===== config.mk =====
export PLATFORM = asap7
export DESIGN_NAME = alu_bus_sequencer
export DESIGN_NICKNAME = d
export VERILOG_FILES = /design/src/rtl/alu_bus_sequencer_pkg.sv /design/src/rtl/alu_bus_sequencer_alu.sv /design/src/rtl/alu_bus_sequencer.sv
export SDC_FILE = /design/constraint.sdc
export NUM_CORES = 1
export LEC_CHECK = 0
export BUFFER_PORTS_ARGS = -buffer_cell BUFx2_ASAP7_75t_R
export CORE_UTILIZATION = 50
export CORNER = BC
export CTS_CLUSTER_DIAMETER = 50
export DETAILED_ROUTE_END_ITERATION = 10
export PLACE_DENSITY = 0.7
export SLEW_MARGIN = 10
export SYNTH_ARGS = -nofsm -noshare
export SYNTH_HDL_FRONTEND = slang
export SYNTH_HIERARCHICAL = 1
export SYNTH_MINIMUM_KEEP_SIZE = 0
export SYNTH_SLANG_ARGS = --single-unit

===== constraint.sdc =====
# times in ps, capacitances in fF
create_clock -name clk -period 520 [get_ports clk]
set_input_delay 52 -clock clk [delete_from_list [all_inputs] [get_ports clk]]
set_output_delay 52 -clock clk [all_outputs]
set_load 2 [all_outputs]

===== src/rtl/alu_bus_sequencer_pkg.sv =====
// Shared types for the ALU bus sequencer: opcodes, sequencer states and
// opcode classification helpers.
`ifndef WORD_SIZE
`define WORD_SIZE 8
`endif

package alu_bus_sequencer_pkg;

    localparam int unsigned WORD_SIZE_DEFAULT = `WORD_SIZE;

    typedef enum logic [3:0] {
        OP_ADD = 4'd0,
        OP_ADC = 4'd1,
        OP_SUB = 4'd2,
        OP_AND = 4'd3,
        OP_OR  = 4'd4,
        OP_XOR = 4'd5,
        OP_CMP = 4'd6,
        OP_INC = 4'd7,
        OP_DEC = 4'd8,
        OP_SHR = 4'd9,
        OP_SHL = 4'd10
    } opcode_t;

    typedef enum logic [2:0] {
        IDLE   = 3'd0,
        WAIT_A = 3'd1,
        WAIT_B = 3'd2,
        EXEC   = 3'd3,
        RESULT = 3'd4
    } seq_state_t;

    function automatic logic is_unary(opcode_t op);
        return (op == OP_INC) || (op == OP_DEC);
    endfunction

    function automatic logic writes_c(opcode_t op);
        return op inside {OP_ADD, OP_ADC, OP_SUB};
    endfunction

    function automatic logic writes_zn(opcode_t op);
        return op inside {OP_ADD, OP_ADC, OP_SUB, OP_AND, OP_OR, OP_XOR, OP_CMP};
    endfunction

endpackage


===== src/rtl/alu_bus_sequencer_alu.sv =====
// Combinational ALU: result plus carry/borrow, zero and negative indications.
module alu
    import alu_bus_sequencer_pkg::*;
#(
    parameter int unsigned WORD_SIZE = WORD_SIZE_DEFAULT
) (
    input  opcode_t              opcode,
    input  logic [WORD_SIZE-1:0] a,
    input  logic [WORD_SIZE-1:0] b,
    input  logic                 carry_in,
    output logic [WORD_SIZE-1:0] out,
    output logic                 c_out,
    output logic                 z_out,
    output logic                 n_out
);

    localparam logic [WORD_SIZE-1:0] ONE       = {{(WORD_SIZE-1){1'b0}}, 1'b1};
    localparam logic [WORD_SIZE:0]   SHIFT_LIM = (WORD_SIZE+1)'(WORD_SIZE);

    logic [WORD_SIZE:0] ext;
    logic               shift_oob;

    assign shift_oob = ({1'b0, b} >= SHIFT_LIM);

    always_comb begin
        ext   = '0;
        out   = '0;
        c_out = 1'b0;
        case (opcode)
            OP_ADD: ext = {1'b0, a} + {1'b0, b};
            OP_ADC: ext = {1'b0, a} + {1'b0, b} + {{WORD_SIZE{1'b0}}, carry_in};
            // Top bit of the widened difference is the borrow (a < b).
            OP_SUB: ext = {1'b0, a} - {1'b0, b};
            OP_AND: ext = {1'b0, a & b};
            OP_OR:  ext = {1'b0, a | b};
            OP_XOR: ext = {1'b0, a ^ b};
            OP_CMP: ext = {{WORD_SIZE{1'b0}}, (a == b)};
            OP_INC: ext = {1'b0, a + ONE};
            OP_DEC: ext = {1'b0, a - ONE};
            OP_SHR: ext = shift_oob ? '0 : {1'b0, a >> b};
            OP_SHL: ext = shift_oob ? '0 : {1'b0, a << b};
            default: ext = '0;
        endcase
        out   = ext[WORD_SIZE-1:0];
        c_out = ext[WORD_SIZE];
        z_out = (out == '0);
        n_out = out[WORD_SIZE-1];
    end

endmodule


===== src/rtl/alu_bus_sequencer.sv =====
// Sequences one ALU operation over the shared data bus and owns the C/Z/N
// flags register; flag C feeds back as the ALU carry-in.
module alu_bus_sequencer
    import alu_bus_sequencer_pkg::*;
#(
    parameter int unsigned WORD_SIZE = WORD_SIZE_DEFAULT
) (
    input  logic                 clk,
    input  logic                 rst_n,
    input  logic                 cmd_valid,
    output logic                 cmd_ready,
    input  opcode_t              cmd_opcode,
    input  logic                 cmd_flags_we,
    input  logic [WORD_SIZE-1:0] bus_in,
    input  logic                 bus_in_valid,
    output logic                 res_valid,
    input  logic                 res_ready,
    output logic [WORD_SIZE-1:0] bus_out,
    output logic                 flag_c,
    output logic                 flag_z,
    output logic                 flag_n
);

    seq_state_t           state, next_state;
    opcode_t              opcode_q;
    logic                 flags_we_q;
    logic [WORD_SIZE-1:0] a_q, b_q;
    logic                 latch_cmd, latch_a, latch_b, exec_en;

    logic [WORD_SIZE-1:0] alu_b, alu_out;
    logic                 alu_c, alu_z, alu_n;

    always_ff @(posedge clk or negedge rst_n) begin
        if (!rst_n) state <= IDLE;
        else        state <= next_state;
    end

    always_comb begin
        next_state = state;
        cmd_ready  = 1'b0;
        res_valid  = 1'b0;
        latch_cmd  = 1'b0;
        latch_a    = 1'b0;
        latch_b    = 1'b0;
        exec_en    = 1'b0;
        case (state)
            IDLE: begin
                cmd_ready = 1'b1;
                if (cmd_valid) begin
                    latch_cmd  = 1'b1;
                    next_state = WAIT_A;
                end
            end
            WAIT_A: begin
                if (bus_in_valid) begin
                    latch_a    = 1'b1;
                    next_state = is_unary(opcode_q) ? EXEC : WAIT_B;
                end
            end
            WAIT_B: begin
                if (bus_in_valid) begin
                    latch_b    = 1'b1;
                    next_state = EXEC;
                end
            end
            EXEC: begin
                exec_en    = 1'b1;
                next_state = RESULT;
            end
            RESULT: begin
                res_valid = 1'b1;
                if (res_ready) next_state = IDLE;
            end
            default: next_state = IDLE;
        endcase
    end

    always_ff @(posedge clk or negedge rst_n) begin
        if (!rst_n) begin
            opcode_q   <= OP_ADD;
            flags_we_q <= 1'b0;
            a_q        <= '0;
            b_q        <= '0;
            bus_out    <= '0;
            flag_c     <= 1'b0;
            flag_z     <= 1'b0;
            flag_n     <= 1'b0;
        end else begin
            if (latch_cmd) begin
                opcode_q   <= cmd_opcode;
                flags_we_q <= cmd_flags_we;
            end
            if (latch_a) a_q <= bus_in;
            if (latch_b) b_q <= bus_in;
            if (exec_en) begin
                bus_out <= alu_out;
                if (flags_we_q && writes_c(opcode_q)) flag_c <= alu_c;
                if (flags_we_q && writes_zn(opcode_q)) begin
                    flag_z <= alu_z;
                    flag_n <= alu_n;
                end
            end
        end
    end

    // Unary ops never load B, so force it to zero rather than leak a stale word.
    assign alu_b = is_unary(opcode_q) ? '0 : b_q;

    alu #(
        .WORD_SIZE(WORD_SIZE)
    ) u_alu (
        .opcode  (opcode_q),
        .a       (a_q),
        .b       (alu_b),
        .carry_in(flag_c),
        .out     (alu_out),
        .c_out   (alu_c),
        .z_out   (alu_z),
        .n_out   (alu_n)
    );

endmodule


==> results of run 1 <==
==> worst max-delay path, delay by kind of cell, from the launching register on <==
family / cells / cell delay [ps]
simple gates: 8 / 196
compound gates: 4 / 75
buf+inv: 2 / 59
flops: 1 / 54
fa+ha+maj: 1 / 43
==> stage by stage <==
step	instances	area [sq um]	setup slack, ps
detailed placement	640	64.30	78.08
finish	648	65.22	67.42
global placement	640	64.30	88.70
floorplan	565	63.25	74.91
global route	648	65.22	54.98
CTS	648	65.22	73.02
==> placed cells by master, fill, tap and decap left out, types with 3 or more instances in the layout <==
cell type / count
INVx1: 61
AO21x1: 56
NOR2x1: 55
DFFASRHQNx1: 35
TIEHIx1: 35
NAND2x1: 34
OR3x1: 31
BUFx2: 30
AND2x2: 23
OA21x2: 22
AND4x1: 16
XOR2x2: 16
XNOR2x2: 16
AND3x1: 14
MAJx2: 13
OA211x2: 13
OR2x2: 10
BUFx3: 8
OAI21x1: 7
OR4x1: 7
AO221x1: 6
AO32x1: 6
BUFx4: 5
OR5x1: 5
AO21x2: 4
OA22x2: 3
AOI21x1: 3
AOI221x1: 3
AOI22x1: 3
FAx1: 3
==> state kept, by name, indices dropped and copies added (netlist names), 3 cells and up <==
name,flops
b_q,8
opcode_q,4
state,3
a_q,8
bus_out,8
==> layout make-up <==
type / instances / area, sq um
clock inverters: 2 / 0.1750
well taps: 80 / 2.333
flip-flops and latches: 35 / 13.27
tie cells: 35 / 1.531
multi-input cells: 388 / 41.41
clock buffers: 6 / 0.7436
inverters: 64 / 2.872
fillers: 655 / 54.34
repair buffers: 38 / 2.887
==> layer usage <==
metal,routed length [um],GRT usage
M7,0,0
M4,154,0.02870
M3,675,0.1897
M5,34,0.01957
M2,521,0.2312
M6,1,0
==> worst paths after layout <==
path,from,to,slack (ps),depth (start not counted)
max,opcode_q[3]$_DFFE_PN0P_,flag_z$_DFFE_PN0P_,67,15
min,cmd_flags_we,flags_we_q$_DFFE_PN0P_,20,2
max reg2reg,opcode_q[3]$_DFFE_PN0P_,flag_z$_DFFE_PN0P_,67,15
min reg2reg,flags_we_q$_DFFE_PN0P_,flags_we_q$_DFFE_PN0P_,53,2
max in group asynchronous,rst_n,a_q[0]$_DFFE_PN0P_,462,1
min in group asynchronous,rst_n,a_q[2]$_DFFE_PN0P_,24,1
==> logic make-up (layout without fill, tap and decap cells) <==
family | Yosys count | after routing | synth area share
adder cells (fa/ha/maj) | 16 | 16 | 0.03754
buffers and inverters | 107 | 110 | 0.1140
AND/OR/NAND/NOR | 202 | 202 | 0.2986
flip-flops | 35 | 35 | 0.2148
AO/OA/AOI/OAI | 138 | 138 | 0.2512
XOR/XNOR | 32 | 32 | 0.08310
other | 1 | 35 | 0.0007082
==> reports/qor.yml, run 1 <==
critPathLaunchType: "flop"
clockBufferDepth: 2
syn_area_sq_um: 61.76
cts-htree-levels: 2
slew_violations: 0
arrival_ps: 482
skew_ps: 3.482
cap_violations: 0
synth_top_flop_cell: "DFFASRHQNx1"
drive_gt1_frac: 0.3204
syn_inst: 531
grt_pass1_wl_um: 2196
hold_viol_final: 0
ctsResizeCount: 0
ys_warn_count: 33
ys_top_cells_by_count: "61 x INVx1, 56 x AO21x1, 55 x NOR2x1"
path_cells: "INVx2 > AND4x1 > OR2x2 > NOR2x1 > BUFx3 > AND2x2 > FAx1 > AO32x1 > OR3x1 > AOI221x1 > OA211x2 > AND4x1 > AND4x1 > AND4x2 > AO21x1"
synth_top_area_frac: 0.2148
syn_area_per_cell_sq_um: 0.1163
cts.sinks: 35
synth.most_common_cell: "INVx1"
required_ps: 549
max_stage_delay_ps: 54
gp_congestion: 0.6672
overflow: 0
rows: 40
postCtsHoldBufs: 0
area_growth_pct: 5.595
synth_async_sr_flop_share: 1.000
drt-total-wl_um: 1387
slew_headroom: 0.5827
fin_setup_tns_ps: 0
dieArea_sq_um: 172.0
hpwl_um: 1065
worst_pin_slew_ps: 133.5
die_y_um: 13.11
min_period_over_period: 0.8703
slowest_stage: "DFFASRHQNx1"
drt-pass1-iter-count: 4
initial_utilization: 0.5166
numCtsBuffers: 5
diodes: 0
fmaxAchievable_ghz: 2.210
clk_latency_ps: 43
ys_ff_latch: 35
fin_crit_ps: 452.6
cts_root_buf: "BUFx4"
cts_tree: "built"
ioPinCount: 31
holdWs_ps: 20.07
drt-initial-drc-count: 185
synth_cell_type_count: 46
cts_setup_buffers: 0
grt_pass1_vias: 4366
worstSetupPathType: "flop to flop"
hp-class: "input port to flop"
setup_viol: 0
wire_per_inst_um: 2.140
grt.total_usage: 0.09639
design.core.area_sq_um: 119.6
portBuffers: 30
final_nets: 588
path_common_cell: "AND4x1"
yosysTopAreaCell: "DFFASRHQNx1"
crit_path_end_kind: "flop"
ys_seq_area_frac: 0.2148
fp.dieW_um: 13.11
vias_per_cell: 7.509
status: "finished clean"
ant_nets: 0
path_clk_slew_ps: 19
grt_max_degree: 36
route.detailed.drc: 0
vias: 4866
grt_setup_unrepaired: "no"
crit_fanout: 34
final_core_util: 0.5455
synthTopCellsByArea: "DFFASRHQNx1 21%, AO21x1 7.9%, NOR2x1 7.8%"
Power of run 1 is left out: the tool's default activity adds up to more than one toggle a clock period on the data nets, which glitch-free logic cannot reach.
==> inputs of run 2 (changes only) <==
CORE_UTILIZATION = 55   (was 50)
PLACE_DENSITY = 0.75   (was 0.7)
==> run 2 against run 1 <==
Net effect:
- critical path depth is 2 higher
- hold slack better by 0.64 ps
- global-route usage is 0.54 points higher
- critical path type unchanged
==> reports/qor.yml, run 2 (synthesis results as in run 1) <==
critPathLaunchType: "flop"
crit_path_end_kind: "flop"
wl_m4_um: 152  # -1.3%
ff_latch_area_sq_um: 13.27  # unchanged
post-place-ws_ps: 84.26  # +6.184 ps
postCtsHoldBufs: 0  # unchanged
drt-total-wl_um: 1347  # -2.9%
fill_cells: 613  # -6.4%
fmaxAchievable_ghz: 2.243  # +1.5%
worst_pin_slew_ps: 136.2  # +2.613 ps
clockBufferDepth: 2  # unchanged
ioPinCount: 31  # unchanged
final_core_util: 0.6004  # +0.05492
grtUsagem3: 0.2123  # +0.02257
setup_viol: 0  # unchanged
hold_viol_final: 0  # unchanged
mostFrequentLayoutCell: "INVx1"
wire_per_inst_um: 2.095  # -2.1%
ant_nets: 0  # unchanged
rows: 38  # -5.0%
drive_gt1_frac: 0.3192  # -0.001199
min_period_over_period: 0.8575  # -0.01280
cp_top_family: "simple AND/OR/NAND/NOR gates"
grt-busiest-layer: "M2"
crit_fanout: 10  # -71%
dpl_cell_area_sq_um: 64.09  # -0.32%
cts_root_buf: "BUFx2"
hp-class: "input port to asynchronous set/reset pin"
cts-htree-levels: 2  # unchanged
mostFrequentLayoutCells: "61 x INVx1, 56 x AO21x1, 55 x NOR2x1"
vias_per_cell: 7.580  # +0.94%
cts.sinks: 35  # unchanged
portBuffers: 30  # unchanged
fp.dieW_um: 12.60  # -3.9%
die_y_um: 12.60  # -3.9%
grt_setup_unrepaired: "no"
slowest_stage: "DFFASRHQNx1"
route.detailed.drc: 0  # unchanged
cap_violations: 0  # unchanged
cts_tree: "built"
crit_buf_inv: 3  # +1
grt.m4_usage: 0.02860  # -0.0001010
grt_pass1_wl_um: 2142  # -2.5%
grt_use_m2: 0.2378  # +0.006658
path_cells: "INVx2 > AND4x1 > OR2x2 > NOR2x1 > NAND2x1 > INVx1 > FAx1 > INVx1 > MAJx2 > AO21x1 > XOR2x2 > AND2x2 > XNOR2x2 > OA211x2 > AND4x1 > AND4x2 > AO21x1"
path_clk_slew_ps: 28  # +9 ps
fin_setup_tns_ps: 0  # unchanged
wl_m3_um: 665  # -1.5%
dieArea_sq_um: 158.7  # -7.7%
status: "finished clean"
slew_violations: 0  # unchanged
skew_ps: 4.723  # +1.241 ps
multi_input_area_sq_um: 41.41  # unchanged
ctsResizeCount: 0  # unchanged
reg2reg_slack_ps: 74  # +7 ps
drt-initial-drc-count: 112  # -39%
cts_setup_buffers: 0  # unchanged
fin_area_sq_um: 64.87  # -0.54%
design.core.area_sq_um: 108.0  # -9.6%
area_growth_pct: 5.028
numCtsBuffers: 5  # unchanged
grt.total_usage: 0.1018  # +0.005373
hpwl_um: 1048  # -1.5%
final_nets: 587  # -0.17%
gp_congestion: 0.6987  # +4.7%
setup_slack_ps: 74.08  # +6.656 ps
grt_pass1_vias: 4309  # -1.3%
overflow: 0  # unchanged
arrival_ps: 472  # -9 ps
reg_top3: "a_q x8, b_q x8, bus_out x8"
diodes: 0  # unchanged
route.layer.m2.wl_um: 503  # -3.5%
drt-pass1-iter-count: 5  # +1
fin_crit_ps: 445.9  # -6.656 ps
vias: 4874  # +0.16%
worstSetupPathType: "flop to flop"
grt_max_degree: 36  # unchanged
clk_latency_ps: 41  # -2 ps
initial_utilization: 0.5717  # +0.05507
required_ps: 546  # -3 ps
slew_headroom: 0.5745  # -0.008165
max_stage_delay_ps: 56  # +2 ps
## run 2: final timing paths
kind	from	endpoint	cells past startpoint
max	opcode_q[3]$_DFFE_PN0P_	flag_z$_DFFE_PN0P_	17
min	rst_n	bus_out[1]$_DFFE_PN0P_	1
max reg2reg	opcode_q[3]$_DFFE_PN0P_	flag_z$_DFFE_PN0P_	17
min reg2reg	bus_out[1]$_DFFE_PN0P_	bus_out[1]$_DFFE_PN0P_	2
max in group asynchronous	rst_n	a_q[2]$_DFFE_PN0P_	1
min in group clk	cmd_flags_we	flags_we_q$_DFFE_PN0P_	2
## run 2: through the flow
| step | hold slack, ps | std cells |
|---|---|---|
| final | 20.72 | 643 |
| after global routing | 18.56 | 643 |
| after CTS | 20.72 | 643 |
| after detailed placement | 52.67 | 635 |
| after global placement | 52.55 | 635 |
| after floorplan | 35.10 | 565 |
## run 2: layout make-up
cell class              instances  area share
flip-flops and latches         35      0.2045
inverters                      64     0.04428
multi-input cells             388      0.6383
repair buffers                 37     0.04316
well taps                      76     0.03416
clock buffers                   6    0.009216
clock inverters                 2    0.002697
tie cells                      35     0.02360
## run 2: layer usage
metal  part of all wire  vias up
M1                    -     1851
M5                0.019        0
M4                 0.11       27
M3                 0.49      336
M2                 0.37     2660
M7                    0        -
M6                    0        0
## run 2: worst register-to-register path, stage delays in order, from the launching register on
cell	delay (ps)
DFFASRHQNx1	56
INVx2	24
AND4x1	28
OR2x2	28
NOR2x1	33
NAND2x1	19
INVx1	12
FAx1	28
INVx1	18
MAJx2	24
AO21x1	16
XOR2x2	29
AND2x2	18
XNOR2x2	21
OA211x2	19
AND4x1	21
AND4x2	26
AO21x1	13
Power of run 2 is left out for the same reason.
==> inputs of run 3 (changes only) <==
ABC_CLOCK_PERIOD_IN_PS = 520   (was unset)
REMOVE_ABC_BUFFERS = 1   (was unset)
SLEW_MARGIN = 20   (was 10)
==> run 3 against run 2 <==
Net effect:
- via count is 0.68% higher
- register-to-register slack better by 3 ps
- non-clock buffer count stayed put
- flip-flop and latch count stayed put
- wire length is 0.30% higher
- clock skew is 0.52 ps lower
- maximum frequency is 0.74% higher
- sequential share of layout area is 0.055 points higher
- global-route usage hardly changed
- count of clock-buffer cells in the layout is 1 lower
- die area stayed put
- setup slack better by 3.3 ps
- largest cell class unchanged
==> reports/qor.yml, run 3 (synthesis results as in run 1) <==
holdWs_ps: 21.85  # +1.132 ps
fin_setup_tns_ps: 0  # unchanged
ctsResizeCount: 0  # unchanged
drt-initial-drc-count: 92  # -18%
route.detailed.drc: 0  # unchanged
fp.dieW_um: 12.60  # unchanged
ant_nets: 0  # unchanged
max_stage_delay_ps: 55  # about the same
dieArea_sq_um: 158.7  # unchanged
vias_per_cell: 7.631  # +0.68%
setup_viol: 0  # unchanged
reg_top3: "a_q x8, b_q x8, bus_out x8"
hpwl_um: 1042  # -0.59%
placed_cells_incl_taps: 635  # unchanged
clockBufferDepth: 2  # unchanged
gp_congestion: 0.6593  # -5.6%
slew_violations: 0  # unchanged
design.core.area_sq_um: 108.0  # unchanged
final_core_util: 0.5988  # -0.001620
postCtsHoldBufs: 0  # unchanged
instances_no_fill: 643  # unchanged
clk_latency_ps: 41  # about the same
cap_violations: 0  # unchanged
cts_tree: "built"
grt_pass1_wl_um: 2140  # about the same
grt_max_degree: 37  # +2.8%
fill_cells: 610  # -0.49%
overflow: 0  # unchanged
cts.sinks: 35  # unchanged
crit_buf_inv: 2  # -1
grt_pass1_vias: 4398  # +2.1%
cp_top_family: "simple AND/OR/NAND/NOR gates"
wire_per_inst_um: 2.101  # +0.30%
critPathLaunchType: "flop"
drt-total-wl_um: 1351  # +0.30%
path_clk_slew_ps: 28  # about the same
slowest_stage: "DFFASRHQNx1"
mostFrequentLayoutCells: "61 x INVx1, 56 x AO21x1, 55 x NOR2x1"
diodes: 0  # unchanged
crit_fanout: 36  # +26
portBuffers: 30  # unchanged
hold_viol_final: 0  # unchanged
worst_pin_slew_ps: 119.0  # -17.14 ps
min_period_over_period: 0.8512  # -0.006342
fmaxAchievable_ghz: 2.259  # +0.74%
initial_utilization: 0.5717  # unchanged
grt.total_usage: 0.1016  # -0.0001125
cts-htree-levels: 2  # unchanged
area_growth_pct: 4.745
crit_path_end_kind: "flop"
cts_setup_buffers: 0  # unchanged
mostFrequentLayoutCell: "INVx1"
ioPinCount: 31  # unchanged
cts_root_buf: "BUFx2"
hp-class: "input port to flop"
path_cells: "INVx2 > AND4x1 > OR2x2 > NOR2x1 > BUFx3 > AND2x2 > FAx1 > AO32x1 > OR3x1 > AOI221x1 > OA211x2 > AND4x1 > AND4x1 > AND4x2 > AO21x1"
vias: 4907  # +0.68%
die_y_um: 12.60  # unchanged
numCtsBuffers: 5  # unchanged
drt-pass1-iter-count: 4  # -1
path_common_cell: "AND4x1"
drive_gt1_frac: 0.3192  # unchanged
arrival_ps: 470  # -3 ps
required_ps: 547  # about the same
skew_ps: 4.201  # -0.5218 ps
status: "finished clean"
fin_crit_ps: 442.6  # -3.298 ps
worstSetupPathType: "flop to flop"
grt_setup_unrepaired: "no"
reg2reg_slack_ps: 77  # +3 ps
slew_headroom: 0.6281  # +0.05357
final_nets: 587  # unchanged
rows: 38  # unchanged
run 3: routing by layer:
layer,share of wire,track usage,wire [um],vias to the layer above
M7,0,0,0,-
M6,0,0,0,0
M5,0.020,0.01705,27,0
M4,0.12,0.02170,157,31
M3,0.50,0.2130,672,355
M2,0.37,0.2403,494,2670
M1,-,-,-,1851
run 3: worst reg2reg max path, stage by stage, from the launching register on:
cell and delay (ps):
DFFASRHQNx1 55, INVx2 23, AND4x1 28, OR2x2 28, NOR2x1 18, BUFx3 36, AND2x2 31, FAx1 44
AO32x1 28, OR3x1 22, AOI221x1 10, OA211x2 22, AND4x1 23, AND4x1 23, AND4x2 25, AO21x1 13
run 3: per-stage QoR:
stage               worst slack (ps)  cell area [sq um]
floorplan                      43.35              59.08
global placement               93.68              64.09
detailed placement             87.74              64.09
CTS                            81.61              64.69
global route                   65.81              64.69
finish                         77.37              64.69
run 3: cell type report:
type,count,area [sq um],area share
clock buffer,5,0.3645,0.005634
clock inverter,3,0.2333,0.003606
inverter,64,2.872,0.04440
multi-input combinational,388,41.41,0.6401
sequential,35,13.27,0.2051
tap,76,2.216,0.03426
tie,35,1.531,0.02366
timing repair buffer,37,2.799,0.04327
run 3: worst paths after layout:
check / to / start / cells past startpoint
setup / recovery: flag_z$_DFFE_PN0P_ / opcode_q[3]$_DFFE_PN0P_ / 15
hold / removal: opcode_q[2]$_DFFE_PN0P_ / cmd_opcode[2] / 2
setup reg to reg: flag_z$_DFFE_PN0P_ / opcode_q[3]$_DFFE_PN0P_ / 15
hold reg to reg: flag_c$_DFFE_PN0P_ / flag_c$_DFFE_PN0P_ / 2
max in group asynchronous: a_q[1]$_DFFE_PN0P_ / rst_n / 1
min in group asynchronous: state[1]$_DFFE_PN0P_ / rst_n / 1
Power of run 3 is left out for the same reason.
